$ cat src/rtl/imem_loader.sv
// Program loader and instruction memory for the core. It assembles words from
// low/high chunk pairs, fills memory in order, then releases the core via run_o.
module imem_loader #(
  parameter int DEPTH = 16,
  parameter int AW    = 4,
  parameter int CW    = 6
) (
  input  logic            clk,
  input  logic            rst_n,
  input  logic [CW-1:0]   chunk_i,
  input  logic            chunk_valid_i,
  input  logic [AW-1:0]   rd_addr_i,
  output logic [2*CW-1:0] rd_data_o,
  output logic            run_o,
  output logic            loading_o,
  output logic [AW-1:0]   wr_addr_o
);

  localparam logic [AW-1:0] LAST = AW'(DEPTH - 1);

  typedef enum logic [1:0] {LOAD_LO, LOAD_HI, RUN} state_t;

  state_t          state, state_nxt;
  logic [CW-1:0]   lo_q;
  logic [AW-1:0]   wr_addr_q;
  logic            we;
  logic [2*CW-1:0] mem [DEPTH];

  always_ff @(posedge clk or negedge rst_n) begin
    if (!rst_n) state <= LOAD_LO;
    else        state <= state_nxt;
  end

  always_comb begin
    state_nxt = state;
    case (state)
      LOAD_LO: if (chunk_valid_i) state_nxt = LOAD_HI;
      LOAD_HI: if (chunk_valid_i) state_nxt = (wr_addr_q == LAST) ? RUN : LOAD_LO;
      RUN:     state_nxt = RUN;
      default: state_nxt = LOAD_LO;
    endcase
  end

  // Status outputs decode straight from state so they never glitch.
  always_comb begin
    we        = 1'b0;
    run_o     = 1'b0;
    loading_o = 1'b1;
    case (state)
      LOAD_HI: we = chunk_valid_i;
      RUN: begin
        run_o     = 1'b1;
        loading_o = 1'b0;
      end
      default: ;
    endcase
  end

  always_ff @(posedge clk or negedge rst_n) begin
    if (!rst_n) begin
      lo_q      <= '0;
      wr_addr_q <= '0;
    end else begin
      if (state == LOAD_LO && chunk_valid_i) lo_q <= chunk_i;
      // The address parks on the last word so status shows DEPTH-1 during RUN.
      if (we && wr_addr_q != LAST) wr_addr_q <= wr_addr_q + 1'b1;
    end
  end

  // Memory has no reset; a complete reload overwrites every entry.
  always_ff @(posedge clk) begin
    if (we) mem[wr_addr_q] <= {chunk_i, lo_q};
  end

  assign wr_addr_o = wr_addr_q;
  assign rd_data_o = run_o ? mem[rd_addr_i] : '0;

endmodule

$ cat config.mk
export PLATFORM = asap7
export DESIGN_NAME = imem_loader
export DESIGN_NICKNAME = d
export VERILOG_FILES = /design/src/rtl/imem_loader.sv
export SDC_FILE = /design/constraint.sdc
export NUM_CORES = 1
export LEC_CHECK = 0
export BUFFER_PORTS_ARGS = -buffer_cell BUFx2_ASAP7_75t_R
export CAP_MARGIN = 20
export CORE_ASPECT_RATIO = 1.2
export CORE_UTILIZATION = 67
export CORNER = BC
export DETAILED_ROUTE_END_ITERATION = 10
export GPL_ROUTABILITY_DRIVEN = 0
export PLACE_DENSITY = 0.87
export SLEW_MARGIN = 20
export SYNTH_ARGS = -nofsm -noshare
export SYNTH_HDL_FRONTEND = slang
export SYNTH_SLANG_ARGS = --single-unit
$ cat constraint.sdc
# times in ps, capacitances in fF
create_clock -name clk -period 500 [get_ports clk]
set_clock_uncertainty 10 [all_clocks]
set_input_delay 25 -clock clk [delete_from_list [all_inputs] [get_ports clk]]
set_output_delay 25 -clock clk [all_outputs]
set_load 0.5 [all_outputs]
## Word level (Yosys, flattened, before mapping)

Memory sizes are Yosys's and may differ from the RTL's.
Cells that the tools add are included.

- Word-level logic and storage cells: 25
- Output and inout port bits: 18
- Bits in registers: 12
- Memories: 1
- RAM bits: 192
- Bits in latches: 0
- Bits in read-only memories: 0

- Bitwise logic cells: 0
- Div/mod/pow operators: 0
- Multiply operators: 0
- Equality and inequality tests: 6
- Shift-type cells: 0
- Magnitude comparators: 0
- Add/subtract/negate cells: 1
- Reductions and logical operators: 4
- Mux-type cells: 10

Memory list:

| memory | words | width | read ports | clocked after Yosys merged registers in | write ports | line | RTL |
|---|---|---|---|---|---|---|---|
| mem | 16 | 12 | 1 | 0 | 1 | 27 | `logic [2*CW-1:0] mem [DEPTH];` |

Operators by type and width:

| cell | number |
|---|---|
| $mux W12 | 1 |
| $mux W2 | 3 |
| $pmux W2 S3 | 1 |
| $mux W1 | 5 |
| $add A4 B1 Y4 const B | 1 |
| $eq A4 B4 Y1 const B | 1 |
| $ne A2 B2 Y1 const B | 2 |
| $ne A4 B4 Y1 const B | 1 |
| $eq A2 B1 Y1 const B | 1 |
| $eq A2 B2 Y1 const B | 1 |
| $logic_and A1 B1 Y1 | 2 |
| $logic_not A2 Y1 | 1 |
| $reduce_and A2 Y1 | 1 |

## Logic depth before layout (Yosys ltp)

Gate-level depths: netlist (run 1).

- Depth after elaboration: 4
- Gate-level depth with buffers: 8

## Worst setup path after synthesis (run 1)

Ideal clock, no wire load.

- Path kind: register -> register
- Start point: reg state[0]
- End point: mem mem[12][1] (netlist name)
- Cell stages (with the launch flop): 7
- Data arrival time: 172.1 ps
- Setup slack: 306.4 ps
- Setup time: 11.5 ps
- Data required time: 478.5 ps
- Cell sequence: DFFASRHQNx1 INVx2 AND5x1 BUFx3 BUFx3 AND3x1 AOI21x1

- Longest elaborated chain between the ends: 4

RTL lines:

| what | line | RTL |
|---|---|---|
| start, declared | 23 | `state_t state, state_nxt;` |
| start signal, assigned | 31 | `else state <= state_nxt;` |
| $eq A2 B1 Y1 | 49 | `case (state)` |
| $mux W1 | 49 |  |
| $mux W1 | 72 | `if (we) mem[wr_addr_q] <= {chunk_i, lo_q};` |
| $mux W1 (not written as such) | 72 |  |
| end, declared | 27 |  |

Every way passes these cells.

## Final worst setup path (run 1)

- Start point: reg state[1]
- End point: out rd_data_o[7]

- Longest elaborated chain between the ends: 3

RTL lines:

| what | line | RTL |
|---|---|---|
| $eq A2 B2 Y1 | 49 |  |
| $mux W1 | 49 |  |
| $mux W12 | 76 | `assign rd_data_o = run_o ? mem[rd_addr_i] : '0;` |
| end, declared | 13 | `output logic [2*CW-1:0] rd_data_o,` |

Every way passes these cells.

==> reports/results.txt, run 1 <==
starting density of the core = 68.7%
CP peak stage delay = 58 ps
Non-Filler Instances = 1144
reg2reg setup slack = 215 ps
Final min period = 291 ps
most frequent cells after synthesis = AO21x1, DFFHQNx1, AND2x2, NOR2x1, AOI21x1
status = complete, no violations
cell accounting for the most synthesized area = DFFHQNx1
Synth-to-Final Area Change = 4.15%
clk sinks = 204
Antenna Nets Post-Route = 0
Worst Path Buf+Inv = 2
register area share after synthesis = 43.8%
Crit. path cell count = 6
via-per-instance ratio = 7.81
reg2reg end = mem[15][5]
pwr dens = 8310 mW/mm2
final hold violation count = 0
routed via count = 8934
first-pass GRT wire length = 4.11 mm
maximum clock frequency = 3430 MHz
pre-CTS setup slack = 213 ps
fillcell total = 996
total track usage = 11.6%
Tcrit/Tclk final = 58.2%
final setup fails = 0
clk slew on worst S/H paths = 13 ps
M3 Wirelength = 1.25 mm
CTS max path bufs = 3
Rel. slew slack = 38.8%
P_leak = 0.0987 uW
largest net degree at the start of global routing = 87
count of pins over their slew limit = 0
FF-to-FF Start = wr_addr_o[2]
Final TNS setup = 0 ps
Min-Delay Path Class = in -> reg
Compound-Gate Fraction of Synth Area = 27.1%
Worst IR Drop VDD = 2.48 mV
layout cell share with drive strength beyond 1 = 26.4%
wire length per cell = 2.25 um
Primary FF master, synth = DFFHQNx1
Die Ht = 17.7 um
Synth async-reset ratio = 5.88%
Detailed Route WL = 2.57 mm
design area = 144 um2
die span in x = 15.1 um
H-tree levels = 1
post-synthesis cell count = 1016
Detail Placement HPWL = 1.62 mm
IO Pins = 31
Setup WS post-layout = 209 ps
main combinational cell family by area after synthesis = compound AO/OA/AOI/OAI gates
CP arrival = 256 ps
Rows = 57
hold endpoint = lo_q[0]
CTS buffer count = 23
RSZ-0062 raised after global routing = no
Yosys cell types = 32
max cap viols = 0
initial DRC count = 212
DIE AREA = 268 um2
n_diodes = 0
vias in the first global route = 8006
Worst setup EP type = primary output
routed length on M2 = 969 um
top-area cell type share of the netlist area = 40.5%
Post-CTS Setup Inserts = 0
worst-path fanout max = 12
Synthesis Warnings = 1
Nets = 1027
Post-Syn Area = 138 um2
Port-buffer cells = 30
Hold Crit Start = chunk_i[0]
Adder-Cell Fraction of Synth Area = 0%
synthesized area per cell = 0.136 um2
Detailed Routing Iterations Pass 1 = 4
area share of xor/xnor cells in the synthesized design = 0.116%
Critical Path, Cell by Cell = INVx1 > AND2x2 > NAND2x1 > AO21x1 > OAI22x1 > BUFx2
DRC Markers = 0
Synth area leaders = DFFHQNx1, AO21x1, AND2x2
core area = 201 um2
most common cell in the synthesized netlist = AO21x1
# placed instances = 1081
Placement Cell Area = 136 um2
total grt overflow = 0
simple-gate share of the synthesized area = 22.3%
Hold Path Depth = 4
crit path launch type = flip-flop
delay-heaviest family, CP = simple AND/OR/NAND/NOR gates
Detail Route M4 WL = 301 um
CTS root buf = BUFx4
Worst Tran Pin Value = 196 ps
Worst-Skew Late Latency = 70 ps
worst setup path category = reg -> out
Crit path required time = 465 ps
max layer used = M5
FF-to-FF path depth = 4
final core utilization = 71.5%
CTS tree = done
Yosys reg bits = 204
Worst path slowest cell = DFFASRHQNx1
through the flow:
stage | power [uW] | hold WS (ps)
after floorplan | 659 | -1.90
after global placement | 668 | 18.6
after detailed placement | 668 | 18.6
after CTS | 1200 | 0.0577
after global routing | 1220 | 0.532
final | 1200 | 1.03
logic make-up after synthesis:
| kind of cell | count (synthesis) |
|---|---|
| compound gates | 359 |
| xor+xnor | 1 |
| buf+inv | 102 |
| flops | 204 |
| other cells | 1 |
| simple gates | 349 |
power breakdown:
part           internal, uW  total, uW  leakage, uW  switching, uW
Sequential              607        608       0.0253           1.26
Combinational          14.1       42.8       0.0678           28.6
Clock                   326        545      0.00556            219
per-layer routing:
layer,GRT usage [%],vias up
M7,0,-
M1,-,3483
M3,23.2,552
M2,28.7,4840
M4,2.33,59
M6,0,0
M5,1.94,0
sequential cells by signal, summed over array words and instances (netlist names):
| signal | count |
|---|---|
| state | 2 |
| lo_q | 6 |
| wr_addr_o | 4 |
| mem | 192 |
worst register-to-register path, delay by kind of cell, from the launching register on:
kind / cells / stage delay [ps]
AND/OR/NAND/NOR: 3 / 183
flip-flops: 1 / 70
AO/OA/AOI/OAI: 1 / 9
worst max path at each step:
| stage | from | endpoint | slack [ps] |
|---|---|---|---|
| final | state[1] | rd_data_o[7] | 209 |
| after global routing | rd_addr_i[0] | rd_data_o[4] | 199 |
| after CTS | state[1] | rd_data_o[7] | 211 |
| after detailed placement | rd_addr_i[0] | rd_data_o[5] | 213 |
| after global placement | rd_addr_i[0] | rd_data_o[4] | 213 |
| after floorplan | state[0] | mem[12][1] | 306 |
cells in the final DEF (no fill, tap or decap), types with 5 or more instances in the layout:
master and instances:
AND2x2 139, AND3x1 76, AO21x1 196, AO21x2 15
AO221x1 12, AO222x2 12, AO22x1 12, AOI21x1 97
BUFx2 56, BUFx4f 5, BUFx8 25, DFFASRHQNx1 12
DFFHQNx1 192, NAND2x1 16, NOR2x1 105, OAI22x1 12
OR3x1 5, TIEHIx1 12
timing repair:
| action | 4_1_cts | 5_1_grt |
|---|---|---|
| gates resized for setup | 0 | 0 |
| hold buffers | 21 | 1 |
| endpoints found under the hold margin | 117 | 1 |
area by class of cell:
cell class	count	area (um2)	share of cell area, %
clock buffer	41	6.49	4.51
tap	114	3.32	2.31
inverter	10	0.569	0.395
tie	12	0.525	0.365
multi-input combinational	709	68.4	47.5
sequential	204	60.5	42.1
timing repair buffer	54	4.02	2.80
No activity file was read; power rests on OpenSTA's default activity.
==> run 2: changes to the inputs <==
--- a/config.mk
+++ b/config.mk
@@ -8,11 +8,11 @@
 export BUFFER_PORTS_ARGS = -buffer_cell BUFx2_ASAP7_75t_R
 export CAP_MARGIN = 20
 export CORE_ASPECT_RATIO = 1.2
-export CORE_UTILIZATION = 67
+export CORE_UTILIZATION = 62
 export CORNER = BC
 export DETAILED_ROUTE_END_ITERATION = 10
 export GPL_ROUTABILITY_DRIVEN = 0
-export PLACE_DENSITY = 0.87
+export PLACE_DENSITY = 0.82
 export SLEW_MARGIN = 20
 export SYNTH_ARGS = -nofsm -noshare
 export SYNTH_HDL_FRONTEND = slang
==> constraint.sdc (replaced) <==
# times in ps, capacitances in fF
create_clock -name clk -period 280 [get_ports clk]
set_clock_uncertainty 10 [all_clocks]
set_input_delay 14 -clock clk [delete_from_list [all_inputs] [get_ports clk]]
set_output_delay 14 -clock clk [all_outputs]
set_load 0.5 [all_outputs]
==> reports/results.txt, run 2 (synthesis results as in run 1) <==
status = complete, no violations
FF-to-FF path depth = 5
clock power share = 44.0%
Final TNS setup = 0 ps
CTS root buf = BUFx4
sw power = 451 uW
reg2reg setup slack = 53 ps
final hold violation count = 0
Synth-to-Final Area Change = 5.92%
RSZ-0062 raised after global routing = no
Die Ht = 18.3 um
Crit path required time = 256 ps
Final min period = 265 ps
initial DRC count = 292
Tcrit/Tclk final = 94.7%
Detail Route M4 WL = 306 um
Rel. slew slack = 61.6%
max cap viols = 0
P_int = 1640 uW
CTS max path bufs = 3
fillcell total = 1074
Detail Placement HPWL = 1.71 mm
worst-path fanout max = 12
count of pins over their slew limit = 0
CTS tree = done
pwr dens = 14300 mW/mm2
final setup fails = 0
Switching Share = 21.6%
area of the multi-input gates = 68.5 um2
Biggest register = mem
Worst setup EP type = primary output
Detailed Route WL = 2.69 mm
first-pass GRT wire length = 4.21 mm
max FFs per register = 192
Nets = 1056
DRC Markers = 0
CP arrival = 241 ps
P_leak = 0.101 uW
FF-to-FF Start = state[0]
Min-Delay Path Class = in -> reg
most common cell after layout, fill and taps aside = AO21x1
core area = 220 um2
Worst Tran Pin Value = 123 ps
worst setup path category = reg -> out
IO Pins = 31
n_diodes = 0
Rows = 60
Gate power share = 4.0%
Seq. cell area = 60.5 um2
Design Power = 2090 uW
routed length on M2 = 1.01 mm
Hold Crit Start = chunk_i[1]
Detailed Routing Iterations Pass 1 = 4
most frequent cells in the layout = AO21x1, DFFHQNx1, AND2x2
layout cell share with drive strength beyond 1 = 28.6%
die span in x = 15.6 um
via-per-instance ratio = 7.68
Antenna Nets Post-Route = 0
H-tree levels = 1
total track usage = 11.2%
vias in the first global route = 8267
Hold Path Depth = 5
wire length per cell = 2.28 um
largest net degree at the start of global routing = 76
Reg power frac = 52.1%
crit path launch type = flip-flop
Worst IR Drop VDD = 5.40 mV
clk sinks = 204
hold endpoint = mem[2][7]
routed via count = 9052
Port-buffer cells = 30
reg2reg end = mem[0][5]
maximum clock frequency = 3770 MHz
DIE AREA = 287 um2
M3 Wirelength = 1.31 mm
Worst-Skew Late Latency = 70 ps
clk slew on worst S/H paths = 12 ps
total grt overflow = 0
starting density of the core = 62.9%
CTS buffer count = 24
run 2: stage by stage:
stage	setup slack (ps)	hold WS, ps	cells	area, um2	utilization [%]
finish	14.9	4.70	1179	146	66.6
detailed placement	59.0	8.69	1100	137	62.5
global route	8.31	2.76	1179	146	66.6
global placement	61.8	8.75	1100	137	62.5
floorplan	86.4	-12.9	1027	139	-
CTS	6.07	1.81	1176	146	66.5
run 2: power groups by stage:
stage                     sequential [uW]  combinational [uW]  clock [uW]
after global placement               1120                73.6           0
final                                1090                82.7         918
after CTS                            1090                82.0         920
after global routing                 1090                86.3         956
after floorplan                      1120                54.0           0
after detailed placement             1120                73.6           0
run 2: worst max path at each step:
| stage | start | end | slack, ps | cells past startpoint |
|---|---|---|---|---|
| final | state[1] | rd_data_o[7] | 15 | 6 |
| after global routing | state[0] | rd_data_o[9] | 8 | 4 |
| after CTS | state[1] | rd_data_o[7] | 6 | 6 |
| after detailed placement | state[0] | mem[0][4] | 59 | 5 |
| after global placement | state[0] | mem[0][5] | 62 | 5 |
| after floorplan | state[0] | mem[12][1] | 86 | 6 |
run 2: metal layers:
layer	vias up	global-route usage (%)	share of wire, %
M6	2	0	0
M4	68	2.71	11
M2	4872	27.0	38
M7	-	0	0.074
M5	2	1.95	2.1
M1	3541	-	-
M3	567	22.7	49
run 2: area by class of cell:
cell class,instances,area share (%)
clock inverter,2,0.269
tap,120,2.39
timing repair buffer,82,4.39
inverter,10,0.389
multi-input combinational,709,46.8
sequential,204,41.4
clock buffer,40,4.04
tie,12,0.359
run 2: critical path, cell delays in order, from the launching register on:
cell         delay [ps]
DFFASRHQNx1          51
INVx1                16
AND2x2               22
NAND2x2              17
AO21x1               24
OAI22x1              13
BUFx2                17
run 2: what timing repair did:
| item | in CTS | in global routing |
|---|---|---|
| hold endpoints to repair | 119 | 0 |
| resized for setup | 2 | 0 |
| hold buffers | 34 | 0 |
| setup buffers | 0 | 3 |
| setup endpoints to repair | 12 | 9 |
| cloned | 0 | 0 |
==> run 3: changes to the inputs <==
==> config.mk (replaced) <==
export PLATFORM = asap7
export DESIGN_NAME = imem_loader
export DESIGN_NICKNAME = d
export VERILOG_FILES = /design/src/rtl/imem_loader.sv
export SDC_FILE = /design/constraint.sdc
export NUM_CORES = 1
export LEC_CHECK = 0
export BUFFER_PORTS_ARGS = -buffer_cell BUFx3_ASAP7_75t_R
export CAP_MARGIN = 20
export CORE_ASPECT_RATIO = 1.2
export CORE_UTILIZATION = 55
export CORNER = BC
export DETAILED_ROUTE_END_ITERATION = 10
export GPL_ROUTABILITY_DRIVEN = 0
export PLACE_DENSITY = 0.74
export SLEW_MARGIN = 20
export SYNTH_ARGS = -nofsm -noshare
export SYNTH_HDL_FRONTEND = slang
export SYNTH_SLANG_ARGS = --single-unit
==> reports/results.txt, run 3 (synthesis results as in run 1) <==
count of pins over their slew limit = 0
Final min period = 270 ps
sw power = 446 uW
Nets = 1052
CTS buffer count = 23
die span in x = 16.5 um
Die Ht = 19.4 um
Detail Placement HPWL = 1.71 mm
clk slew on worst S/H paths = 12 ps
status = complete, no violations
Min-Delay Path Class = in -> reg
max cap viols = 0
Detail Route M4 WL = 243 um
Detailed Routing Iterations Pass 1 = 4
RSZ-0062 raised after global routing = no
Worst-Skew Late Latency = 71 ps
final core utilization = 59.5%
final hold violation count = 0
routed length on M2 = 1.11 mm
first-pass GRT wire length = 4.28 mm
starting density of the core = 56.3%
P_leak = 0.101 uW
Placement Cell Area = 138 um2
via-per-instance ratio = 7.64
Crit path required time = 256 ps
Rel. slew slack = 57.6%
routed via count = 9013
Port-buffer cells = 30
pwr dens = 14000 mW/mm2
most frequent cells in the layout = AO21x1, DFFHQNx1, AND2x2
Tcrit/Tclk final = 96.4%
Worst IR Drop VDD = 5.44 mV
design area = 146 um2
maximum clock frequency = 3700 MHz
Antenna Nets Post-Route = 0
worst setup path category = reg -> out
DIE AREA = 319 um2
final setup fails = 0
CP arrival = 246 ps
Worst setup EP type = primary output
IO Pins = 31
Reg power frac = 53.1%
CTS root buf = BUFx4
max FFs per register = 192
H-tree levels = 1
worst-path fanout max = 12
total track usage = 10.5%
Synth-to-Final Area Change = 5.73%
M3 Wirelength = 1.35 mm
Worst Tran Pin Value = 136 ps
layout cell share with drive strength beyond 1 = 28.3%
initial DRC count = 137
wire length per cell = 2.32 um
Detailed Route WL = 2.74 mm
clock power share = 42.7%
Biggest register = mem
CTS max path bufs = 3
P_int = 1600 uW
CTS tree = done
n_diodes = 0
most common cell after layout, fill and taps aside = AO21x1
core area = 245 um2
Rows = 63
total grt overflow = 0
fillcell total = 1229
DRC Markers = 0
largest net degree at the start of global routing = 75
clk sinks = 204
Final TNS setup = 0 ps
crit path launch type = flip-flop
Gate power share = 4.2%
Switching Share = 21.8%
vias in the first global route = 8177
run 3: cell count changes in the layout (fill, tap and decap cells not counted):
cell	change
CKINVDCx5p33	-1
BUFx3	+26
BUFx4f	-6
INVx3	+1
BUFx8	+3
BUFx6f	+1
BUFx2	-27
BUFx12	-2
run 3: path summary, 6_finish.rpt:
check	startpoint	endpoint	slack, ps	depth (start not counted)
max	state[1]	rd_data_o[8]	10	6
min	chunk_i[5]	mem[2][11]	3	5
max reg2reg	wr_addr_o[0]	mem[9][5]	39	5
min reg2reg	mem[15][3]	mem[15][3]	26	1
max in group asynchronous	rst_n	lo_q[3]	241	7
min in group asynchronous	rst_n	state[0]	5	7
run 3: cell type report:
type,instances,area (um2),area share (%)
clock buffers,38,5.48,3.75
clock inverters,2,0.146,0.0998
inverters,10,0.569,0.389
multi-input cells,709,68.5,46.9
flip-flops and latches,204,60.5,41.5
well taps,126,3.67,2.52
tie cells,12,0.525,0.359
repair buffers,79,6.65,4.55
run 3: through the flow:
| stage | setup slack, ps | instances | power [uW] | hold WS (ps) |
|---|---|---|---|---|
| 2_1_floorplan | 86.4 | 1027 | 1180 | -12.9 |
| 3_3_place_gp | 49.5 | 1106 | 1200 | 8.56 |
| 3_5_place_dp | 47.4 | 1106 | 1200 | 8.52 |
| 4_1_cts | 10.9 | 1180 | 2050 | 0.243 |
| 5_1_grt | 0.326 | 1180 | 2080 | 0.167 |
| 6_report | 9.97 | 1180 | 2050 | 2.55 |
run 3: worst max-delay path, cell delays in order, from the launching register on:
cell and delay [ps]:
DFFASRHQNx1 59, INVx1 18, AND2x2 22, NAND2x2 18, AO21x1 24, OAI22x1 12
BUFx3 16
run 3: what timing repair did:
item / in CTS / in global routing
hold buffers: 34 / 0
resized for setup: 2 / 0
hold endpoints to repair: 119 / 0
endpoints found under the setup margin: 12 / 0
setup buffers: 0 / 0
run 3: power by group through the flow:
stage / sequential, uW / clock [uW] / combinational, uW
floorplan: 1120 / 0 / 54.0
global placement: 1120 / 0 / 77.2
detailed placement: 1120 / 0 / 77.5
CTS: 1090 / 875 / 85.7
global route: 1090 / 908 / 89.9
finish: 1090 / 874 / 86.3
run 3: routing by layer:
layer / GRT usage, % / up-vias / share of wire (%)
M7: 0 / - / 0
M5: 1.49 / 0 / 1.4
M4: 2.21 / 48 / 8.9
M1: - / 3532 / -
M6: 0 / 0 / 0
M3: 21.4 / 439 / 49
M2: 25.8 / 4994 / 40
